`src/rtl/player_input_pkg.sv`:
```
// player_input_pkg
//   Shared types and helpers for the player-input arbiter.
//   - state_e       : arbiter FSM states (IDLE / ARMED / LATCHED)
//   - MAX_PLAYERS   : width of the priority-encoder input vector
//   - DEF_NUM_PLAYERS, DEF_ID_W : default top-level sizing
//   - prio_enc()    : index of the lowest set bit (0 when none set)
package player_input_pkg;

    localparam int unsigned MAX_PLAYERS     = 4;
    localparam int unsigned DEF_NUM_PLAYERS = 4;
    localparam int unsigned DEF_ID_W        = 2;

    typedef enum logic [1:0] {
        S_IDLE    = 2'd0,
        S_ARMED   = 2'd1,
        S_LATCHED = 2'd2
    } state_e;

    // Fixed priority: the lowest index wins among simultaneous presses.
    function automatic logic [1:0] prio_enc(input logic [MAX_PLAYERS-1:0] v);
        logic [1:0] idx;
        logic       found;
        idx   = '0;
        found = 1'b0;
        for (int unsigned i = 0; i < MAX_PLAYERS; i++) begin
            if (v[i] && !found) begin
                idx   = 2'(i);
                found = 1'b1;
            end
        end
        return idx;
    endfunction

endpackage

```
`src/rtl/player_input_arbiter_button_debounce.sv`:
```
// button_debounce
//   One raw button: 2-flop synchroniser, stability counter, rising-edge
//   detector. The debounced level flips after the synchronised level has
//   disagreed with it for DEBOUNCE_CYCLES consecutive cycles.
// Ports:
//   clk    : system clock
//   rst    : synchronous active-low reset
//   btn_i  : raw asynchronous button, active-high
//   db_o   : debounced level
//   edge_o : one-cycle pulse, high in the first cycle db_o is high
module button_debounce #(
    parameter logic [15:0] DEBOUNCE_CYCLES = 16'd50000
) (
    input  logic clk,
    input  logic rst,
    input  logic btn_i,
    output logic db_o,
    output logic edge_o
);

    logic        sync1_q, sync2_q;
    logic        db_q, db_d;
    logic [15:0] cnt_q, cnt_d;
    logic        edge_q, edge_d;

    always_comb begin
        db_d  = db_q;
        cnt_d = cnt_q;
        if (sync2_q == db_q) begin
            cnt_d = '0;
        end else if (cnt_q == DEBOUNCE_CYCLES - 16'd1) begin
            db_d  = ~db_q;
            cnt_d = '0;
        end else begin
            cnt_d = cnt_q + 16'd1;
        end
        // Edge computed from the next level so the pulse lines up with the
        // first cycle of the new debounced high.
        edge_d = db_d & ~db_q;
    end

    always_ff @(posedge clk) begin
        if (!rst) begin
            sync1_q <= 1'b0;
            sync2_q <= 1'b0;
            db_q    <= 1'b0;
            cnt_q   <= '0;
            edge_q  <= 1'b0;
        end else begin
            sync1_q <= btn_i;
            sync2_q <= sync1_q;
            db_q    <= db_d;
            cnt_q   <= cnt_d;
            edge_q  <= edge_d;
        end
    end

    assign db_o   = db_q;
    assign edge_o = edge_q;

endmodule

```
`src/rtl/player_input_arbiter.sv`:
```
// player_input_arbiter
//   Debounces the player buttons and, while armed, latches the first player
//   to press. The sticky playerInputFlag feeds the data memory's player-input
//   flag word (address 37).
// Optional feature macro: PLAYER_INPUT_TIMEOUT_EN
//   Adds parameter TIMEOUT_CYCLES and output timeout; an unanswered round
//   returns to IDLE after TIMEOUT_CYCLES cycles in ARMED.
// Ports:
//   clk, rst        : clock, synchronous active-low reset
//   btn             : raw buttons, active-high
//   arm, clear      : one-cycle round open / close pulses
//   playerInputFlag : high while a winner is latched
//   player_id       : index of the latched winner (held through IDLE)
//   btn_db          : debounced button levels
//   press_edge      : one-cycle rising-edge pulses of btn_db
//   armed           : high in the ARMED state
//   timeout         : (optional) one-cycle pulse on round expiry
module player_input_arbiter
    import player_input_pkg::*;
#(
    parameter int unsigned NUM_PLAYERS     = DEF_NUM_PLAYERS,
    parameter logic [15:0] DEBOUNCE_CYCLES = 16'd50000,
    parameter int unsigned ID_W            = DEF_ID_W
`ifdef PLAYER_INPUT_TIMEOUT_EN
    ,parameter logic [31:0] TIMEOUT_CYCLES = 32'd100_000_000
`endif
) (
    input  logic                   clk,
    input  logic                   rst,
    input  logic [NUM_PLAYERS-1:0] btn,
    input  logic                   arm,
    input  logic                   clear,
    output logic                   playerInputFlag,
    output logic [ID_W-1:0]        player_id,
    output logic [NUM_PLAYERS-1:0] btn_db,
    output logic [NUM_PLAYERS-1:0] press_edge,
    output logic                   armed
`ifdef PLAYER_INPUT_TIMEOUT_EN
    ,output logic                  timeout
`endif
);

    for (genvar g = 0; g < NUM_PLAYERS; g++) begin : g_btn
        button_debounce #(
            .DEBOUNCE_CYCLES(DEBOUNCE_CYCLES)
        ) u_db (
            .clk    (clk),
            .rst    (rst),
            .btn_i  (btn[g]),
            .db_o   (btn_db[g]),
            .edge_o (press_edge[g])
        );
    end

    // Unused upper inputs stay zero, so the encoder never reports an index
    // at or above NUM_PLAYERS.
    logic [MAX_PLAYERS-1:0] pe_ext;
    always_comb begin
        pe_ext                  = '0;
        pe_ext[NUM_PLAYERS-1:0] = press_edge;
    end

    state_e          state_q;
    logic            flag_q;
    logic [ID_W-1:0] id_q;
    logic            armed_q;
`ifdef PLAYER_INPUT_TIMEOUT_EN
    logic [31:0]     tcnt_q;
    logic            timeout_q;
`endif

    // Priority within a cycle: clear > press_edge > (timeout) > arm.
    always_ff @(posedge clk) begin
        if (!rst) begin
            state_q   <= S_IDLE;
            flag_q    <= 1'b0;
            id_q      <= '0;
            armed_q   <= 1'b0;
`ifdef PLAYER_INPUT_TIMEOUT_EN
            tcnt_q    <= '0;
            timeout_q <= 1'b0;
`endif
        end else begin
`ifdef PLAYER_INPUT_TIMEOUT_EN
            timeout_q <= 1'b0;
`endif
            case (state_q)
                S_IDLE: begin
                    if (arm && !clear) begin
                        state_q <= S_ARMED;
                        armed_q <= 1'b1;
`ifdef PLAYER_INPUT_TIMEOUT_EN
                        tcnt_q  <= '0;
`endif
                    end
                end
                S_ARMED: begin
                    if (clear) begin
                        state_q <= S_IDLE;
                        armed_q <= 1'b0;
                    end else if (|pe_ext) begin
                        state_q <= S_LATCHED;
                        armed_q <= 1'b0;
                        flag_q  <= 1'b1;
                        id_q    <= ID_W'(prio_enc(pe_ext));
                    end
`ifdef PLAYER_INPUT_TIMEOUT_EN
                    else if (tcnt_q == TIMEOUT_CYCLES - 32'd1) begin
                        state_q   <= S_IDLE;
                        armed_q   <= 1'b0;
                        timeout_q <= 1'b1;
                    end else begin
                        tcnt_q <= tcnt_q + 32'd1;
                    end
`endif
                end
                S_LATCHED: begin
                    if (clear) begin
                        state_q <= S_IDLE;
                        flag_q  <= 1'b0;
                    end
                end
                default: begin
                    state_q <= S_IDLE;
                    flag_q  <= 1'b0;
                    armed_q <= 1'b0;
                end
            endcase
        end
    end

    assign playerInputFlag = flag_q;
    assign player_id       = id_q;
    assign armed           = armed_q;
`ifdef PLAYER_INPUT_TIMEOUT_EN
    assign timeout         = timeout_q;
`endif

endmodule

```
`config.mk`:
```
export PLATFORM = asap7
export DESIGN_NAME = player_input_arbiter
export DESIGN_NICKNAME = d
export VERILOG_FILES = /design/src/rtl/player_input_pkg.sv /design/src/rtl/player_input_arbiter_button_debounce.sv /design/src/rtl/player_input_arbiter.sv
export SDC_FILE = /design/constraint.sdc
export NUM_CORES = 1
export LEC_CHECK = 0
export BUFFER_PORTS_ARGS = -buffer_cell BUFx2_ASAP7_75t_R
export CAP_MARGIN = 40
export CORE_MARGIN = 0.75
export CORE_UTILIZATION = 30
export CORNER = TC
export CTS_BUF_LIST = BUFx8_ASAP7_75t_R
export DETAILED_ROUTE_END_ITERATION = 8
export MAX_ROUTING_LAYER = M5
export PLACE_DENSITY = 0.5
export SYNTH_ARGS = -nofsm -noshare
export SYNTH_HDL_FRONTEND = slang
export SYNTH_SLANG_ARGS = --single-unit
```
`constraint.sdc`:
```
# times in ps, capacitances in fF
create_clock -name clk -period 520 [get_ports clk]
set_clock_uncertainty 5 [all_clocks]
set_input_delay 26 -clock clk [delete_from_list [all_inputs] [get_ports clk]]
set_output_delay 26 -clock clk [all_outputs]
set_load 0.5 [all_outputs]
```
======== Yosys cells after proc, flatten, opt, wreduce, memory -nomap -nowiden ========
Cells that the tools add are included.
word-level totals
  bits in registers ....................... 86
  bits in latches ......................... 0
  memory bits (writable) .................. 0
  memory bits (read-only) ................. 0
  input bits .............................. 8
  output and inout bits ................... 12
  word-level logic and storage cells ...... 112
  memories ................................ 0
operators by class
  add/subtract/negate cells ............... 4
  multipliers ............................. 0
  div/mod/pow operators ................... 0
  magnitude comparators ................... 0
  eq/ne operators ......................... 15
  shift operators ......................... 0
  muxes and demuxes ....................... 39
  bitwise logic cells ..................... 12
  reductions and logical operators ........ 18
operators by type and width
  kind                                                  number
  adder 16 x 1 -> 16 bit (second input constant)        4
  equality test 16 bit (second input constant)          4
  two-way mux 1 bit                                     30
  two-way mux 2 bit                                     6
  OR reduction 3 bit                                    4
  AND reduction 3 bit                                   3
  inequality test 2 bit (second input constant)         4
  NOT 1 bit                                             8
  case mux 1 bit (3 select lines)                       2
  case mux 2 bit (3 select lines)                       1
  AND 1 bit                                             4
  equality test 1 bit                                   4
  logical AND 1 bit                                     4
  zero test 1 bit                                       4
  AND reduction 4 bit                                   1
  OR reduction 4 bit                                    1
  inequality test 3 bit (second input constant)         1
  equality test 2 x 1 -> 1 bit (second input constant)  1
  equality test 2 bit (second input constant)           1
  zero test 2 bit                                       1

======== Logic depth before layout (Yosys ltp) ========
Gate-level depths: netlist of the first run.
  word-level depth ........................ 22
  gate-level depth with buffers ........... 7
  mapped depth without buffers ............ 5

======== Cells and area by module ========
Synthesis of the first run repeated with hierarchy kept, for this count alone.
unflattened totals
  cell total of the unflattened synthesis .. 399
  area total of the unflattened synthesis .. 55.827 um2
by module, submodules not included
  module                                instances  cells an instance  area an instance (um2)  sequential area each (um2)
  button_debounce at g_btn[0].u_db ...  3          87                 12.553                  5.832
  button_debounce at g_btn[3].u_db      1          99                 13.793                  5.832
  player_input_arbiter                  1          39                 4.374                   1.750

======== Worst setup path before layout of the first run ========
No wires, ideal clock.
  path type ............................... reg-to-reg
  start point ............................. reg g_btn[2].u_db.cnt_q[0]
  end point ............................... reg g_btn[2].u_db.cnt_q[14]
  setup time .............................. 16.7 ps
  arrival time ............................ 286.1 ps
  required time ........................... 498.3 ps
  path slack .............................. 212.2 ps
  cell stages (with the launch flop) ...... 6
  buffers on the path ..................... 0
  period minus slack after synthesis ...... 307.8 ps
  path through ............................ DFFHQNx1 -> OR5x1 -> OR4x1 -> OR4x1 -> XOR2x2 -> AND2x2
between the ends
  word-level cells in the longest chain between the ends .. 2
  elaborated cells between the ends (all ways) .. 3
  those cells by class .................... add/sub: 1; eq/ne: 1; reduce/logical: 1
ends and longest elaborated chain
  element                                                                         line                                        source
  start: declaration                                                              player_input_arbiter_button_debounce.sv:23  logic [15:0] cnt_q, cnt_d;
  start signal: assignment                                                        player_input_arbiter_button_debounce.sv:53  cnt_q <= cnt_d;
  parallel branches: the longest is 2 deep, another holds adder 16 x 1 -> 16 bit  --
Several ways; the timed one is not identified.
A chain may end at the register's enable or synchronous reset.

======== Worst setup path after layout of the first run ========
Same ends and word-level chain as after synthesis.

==> results.cfg, run 1 <==
[outcome]
run_status = finished clean

[critical_path]
cp_num_cells = 5
end_kind = register
cp.required_ps = 560
endpoint = g_btn[2].u_db.cnt_q[14]$_SDFF_PP0_
critical_path_class = reg -> reg
reg2regPathDepth = 5
arrival_ps = 361
critical-path-top-delay-family = simple AND/OR/NAND/NOR gates
critPathSlowestCell = DFFHQNx1
crit_chain = OR5x1, OR4x1, OR4x1, XOR2x2, AND2x2
cpPeakStageDelay_ps = 71
reg2reg_from = g_btn[2].u_db.cnt_q[0]$_SDFF_PP0_
worstSetupStartpointType = register
crit_start = g_btn[2].u_db.cnt_q[0]$_SDFF_PP0_
cp_common_cell = OR4x1
cp_num_buf_inv = 0
cp_max_fo = 6
r2r_setup_slack_ps = 199
reg2reg_to = g_btn[2].u_db.cnt_q[14]$_SDFF_PP0_

[timing]
max_freq_ghz = 3.11
fin_ws_ps = 199
setup_tns_ps = 0
hold_viol_final = 0
drv_slew = 0
fin_crit_sh_pct = 61.7
setup_violations = 0
rsz0062_at_grt = no
fin_crit_ps = 321
max-slew-margin-rel_pct = 66.4
worst_pin_slew_ps = 107

[clocking]
clock_sinks = 86
cts-root-buf = BUFx8
cts_buffer_depth = 2
clkTransAtPathRegs_ps = 18
htree_levels = 3
cts_tree = built
numCtsBuffers = 9
cts.repair.resized = 0
insertion_delay_ps = 54

[synth]
synth-seq-cells = 86
synthArstFlopShare_pct = 0
ys_seq_area_share_pct = 46.2
syn_avg_cell_area_um2 = 0.132
yosys.area.top_type = DFFHQNx1
synth_most_common_cell = DFFHQNx1
synth_common_cells = 86 x DFFHQNx1, 47 x AND3x1, 47 x INVx1, 47 x NAND2x1, 26 x OR3x1
yosysWarningCount = 1
synth_cells = 411
yosysUniqueCellTypes = 23
synthesis.nets = 419
synth_top_cell_area_share_pct = 46.2
ys_top_cells_by_area = DFFHQNx1 46%, AND3x1 7.6%, NAND2x1 7.6%
syn_area_um2 = 54.3
yosys_most_used_dff = DFFHQNx1

[run]
cap_violations = 0

[floorplan]
die-area_um2 = 223
core_area_um2 = 177
start_util_pct = 30.6
rows = 49
pin_count = 20
die_w_um = 14.9
die_h_um = 14.9

[power]
clockPowerShare_pct = 41.8
p_sw_share_pct = 20.6
p_sw_mw = 0.0733
power.leakage_nw = 54.1
power.density_nw_per_um2 = 5940
pwr-share-seq_pct = 55.8
power.total_mw = 0.356
pwr-share-comb_pct = 2.4
intPower_mw = 0.282
peakVddDrop_uv = 1640

[final_layout]
final_util_pct = 33.8
fin_nets = 438
drive_above_1_share_pct = 26.7
area_growth_pct = 10.4
multi_input_area_um2 = 25.7
n_fill_cell = 832
ff_latch_area_um2 = 25.1
diodes = 0

[placement]
hpwl_um = 551
dp_slack_ps = 196
gp_congestion = 0.558
io_buffers = 19

[route]
drtIter0Drc = 104
firstDrtPassIters = 3
drc = 0
ant_nets = 0
vias = 3181
wirelength_um = 773
wl_per_cell_um = 1.45
viasPerCell = 5.97

[grt]
grt_first_pass_wirelength_mm = 1.33
grt_util_all_layers_pct = 5.85
grt_overflow = 0
grt_max_degree = 27
grt_pass1_vias = 3074

[worst_hold_path]
hold_class = in -> reg
==> how the worst min path moves through the flow <==
stage / from / endpoint / slack, ps / depth (start not counted)
6_report: btn[1] / g_btn[1].u_db.sync1_q$_SDFF_PN0_ / 3 / 3
5_1_grt: btn[0] / g_btn[0].u_db.sync1_q$_SDFF_PN0_ / 1 / 3
4_1_cts: btn[3] / g_btn[3].u_db.sync1_q$_SDFF_PN0_ / 0.8 / 3
3_5_place_dp: btn[3] / g_btn[3].u_db.sync1_q$_SDFF_PN0_ / 44 / 2
3_3_place_gp: btn[3] / g_btn[3].u_db.sync1_q$_SDFF_PN0_ / 44 / 2
2_1_floorplan: btn[0] / g_btn[0].u_db.sync1_q$_SDFF_PN0_ / 27 / 1
==> tightest hold or removal path, delay by kind of cell <==
kind | cells | cell delay [ps]
buf+inv | 2 | 32
simple gates | 1 | 18
==> routing by layer <==
metal / routed length [um] / vias to the layer above / global-route usage, %
M7: 0 / - / -
M6: 0 / 0 / -
M5: 24 / 0 / 1.93
M4: 31 / 20 / 1.69
M3: 338 / 67 / 7.85
M2: 378 / 1686 / 10.7
M1: - / 1408 / -
==> cell families (layout without fill, tap and decap cells) <==
| family | count (synthesis) | count (layout) | share of synthesized area, % |
|---|---|---|---|
| simple gates | 218 | 218 | 37.2 |
| buf+inv | 64 | 88 | 6.37 |
| compound gates | 26 | 26 | 5.24 |
| flops | 86 | 86 | 46.2 |
| xor+xnor | 17 | 17 | 5.02 |
==> state kept, by name, indices dropped and copies added (netlist names) <==
name	cells
armed	1
g_btn.u_db.cnt_q	64
g_btn.u_db.db_o	4
g_btn.u_db.edge_o	4
g_btn.u_db.sync1_q	4
g_btn.u_db.sync2_q	4
playerInputFlag	1
player_id	2
state_q	2
==> through the flow <==
step                area (um^2)  hold slack [ps]  cells
detailed placement         57.1             44.4    511
global placement           57.1             43.9    511
global route               59.9             1.06    533
CTS                        59.8            0.806    532
floorplan                  54.3             27.0    411
finish                     59.9             3.19    533
==> power by group through the flow <==
stage | logic (mW) | clock network [mW] | registers [mW]
finish | 0.00856 | 0.149 | 0.198
floorplan | 0.00671 | 0 | 0.205
global placement | 0.00788 | 0 | 0.205
global route | 0.00911 | 0.158 | 0.198
detailed placement | 0.00790 | 0 | 0.205
CTS | 0.00856 | 0.153 | 0.198
==> repair_timing <==
action / CTS / global route
endpoints found under the hold margin: 6 / 1
setup buffers: 0 / 0
hold buffers: 5 / 1
==> cell usage in the layout, fill, tap and decap left out, types with 7 or more instances in the layout <==
master / count
INVx1: 49
OR2x2: 15
BUFx8: 12
AND4x1: 8
AND3x1: 47
OR3x1: 26
OAI21x1: 13
AND2x2: 25
OR4x1: 21
XOR2x2: 11
DFFHQNx1: 86
AND3x2: 8
BUFx2: 25
NOR2x1: 7
NAND2x1: 47
==> layout make-up <==
class	instances	share of cell area, %
flip-flops and latches	86	41.9
inverters	47	3.43
clock inverters	4	0.438
well taps	98	4.77
repair buffers	25	3.04
clock buffers	12	3.50
multi-input cells	261	43.0
(Power assumes the default switching activity.)
==> inputs of run 2 (changes only) <==
==> constraint.sdc (replaced) <==
# times in ps, capacitances in fF
create_clock -name clk -period 298 [get_ports clk]
set_clock_uncertainty 5 [all_clocks]
set_input_delay 14.9 -clock clk [delete_from_list [all_inputs] [get_ports clk]]
set_output_delay 14.9 -clock clk [all_outputs]
set_load 0.5 [all_outputs]
==> run 2 against run 1 <==
Final area increased by 5.5%. Via count rose by 6.8%. Non-clock buffer count increased by 40. Sequential share of layout area down 2.2 points. Critical endpoint is now g_btn[3].u_db.cnt_q[5]$_SDFF_PP0_. Register-to-register slack worse by 190 ps. Highest routed layer unchanged. Power grew 72%. Wire length up 8.3%.
==> results.cfg, run 2 (same netlist as run 1, synthesis figures left out) <==
[clocking]
numCtsBuffers = 9
cts_tree = built
cts-root-buf = BUFx8
cts.repair.resized = 0
insertion_delay_ps = 54
cts_buffer_depth = 2
htree_levels = 3
clkTransAtPathRegs_ps = 17
clock_sinks = 86

[placement]
hpwl_um = 607
dpl_cell_area_um2 = 60.3
io_buffers = 19
placed_cells = 548
dp_slack_ps = 13.2
gp_congestion = 0.608

[timing]
fin_ws_ps = 6.07
hold_viol_final = 0
max_freq_ghz = 3.43
drv_slew = 0
setup_violations = 0
rsz0062_at_grt = no
max-slew-margin-rel_pct = 65.9
setup_tns_ps = 0
fin_crit_ps = 292
fin_crit_sh_pct = 98.0
whs_ps = 4.39
worst_pin_slew_ps = 109

[route]
wl_per_cell_um = 1.46
firstDrtPassIters = 2
drc = 0
ant_nets = 0
vias = 3396
drtIter0Drc = 56
viasPerCell = 5.94
wirelength_um = 837

[critical_path]
end_kind = register
critical_path_class = reg -> reg
cp.required_ps = 343
cp_max_fo = 16
crit_chain = OR4x1, OR4x1, OR5x1, AND3x2, AND2x4
cpPeakStageDelay_ps = 59
critPathSlowestCell = DFFHQNx1
worstSetupStartpointType = register
arrival_ps = 337
cp_common_cell = OR4x1

[grt]
grt_overflow = 0
grt_max_degree = 27
grt_first_pass_wirelength_mm = 1.42
grt_pass1_vias = 3341
grt_util_all_layers_pct = 6.33

[final_layout]
design_area_um2 = 63.2
drive_above_1_share_pct = 32.9
mostFrequentLayoutCells = 86 x DFFHQNx1, 48 x INVx1, 47 x AND3x1, 47 x NAND2x1, 37 x BUFx3
fin_cells = 572
layout_commonest_cell = DFFHQNx1
area_growth_pct = 16.5
largest_reg_flops = 64
diodes = 0
top_register = g_btn.u_db.cnt_q
fin_nets = 478
final_util_pct = 35.7

[power]
power.total_mw = 0.612
power.leakage_nw = 61.7
power.density_nw_per_um2 = 9680
peakVddDrop_uv = 2300

[floorplan]
rows = 49
core_area_um2 = 177
die_h_um = 14.9
die-area_um2 = 223
die_w_um = 14.9
pin_count = 20
start_util_pct = 30.6

[run]
cap_violations = 0

[outcome]
run_status = finished clean

[worst_hold_path]
hold_class = in -> reg
-- run 2: path summary, 6_finish.rpt --
path / cells past startpoint / end / slack [ps] / startpoint
hold reg to reg: 2 / g_btn[2].u_db.sync2_q$_SDFF_PN0_ / 55 / g_btn[2].u_db.sync1_q$_SDFF_PN0_
hold / removal: 4 / state_q[1]$_SDFFE_PN0P_ / 4 / clear
setup reg to reg: 5 / g_btn[3].u_db.cnt_q[5]$_SDFF_PP0_ / 6 / g_btn[3].u_db.cnt_q[3]$_SDFF_PP0_
setup / recovery: 5 / g_btn[3].u_db.cnt_q[5]$_SDFF_PP0_ / 6 / g_btn[3].u_db.cnt_q[3]$_SDFF_PP0_
-- run 2: final cells by class --
class | instances | area [um^2]
fill | 862 | 114
timing repair buffer | 65 | 5.28
multi-input combinational | 261 | 25.7
clock inverter | 4 | 0.277
inverter | 47 | 2.06
sequential | 86 | 25.1
tap | 98 | 2.86
clock buffer | 11 | 1.92
-- run 2: worst max-delay path: cells and delay by family, from the launching register on --
kind | cells | cell delay (ps)
and+or+nand+nor | 5 | 219
DFF | 1 | 59
-- run 2: repair_timing --
action,CTS,global route
setup buffers,0,0
hold buffers,9,0
hold endpoints to repair,6,0
-- run 2: per-layer routing --
metal  vias to the layer above  wire [um]  track usage [%]
M1                        1487          -                -
M2                        1801        381             10.7
M3                          89        393             9.38
M4                          19         35             1.43
M5                           0         26             2.24
M6                           0          0                -
M7                           -          0                -
-- run 2: where the power goes --
group          switching [mW]  total, mW  leakage (nW)  internal, mW
Combinational         0.00796     0.0168          39.9       0.00880
Clock                   0.119      0.249          2.91         0.130
Sequential            0.00143      0.346          18.9         0.344
Total                   0.128      0.612          61.7         0.483
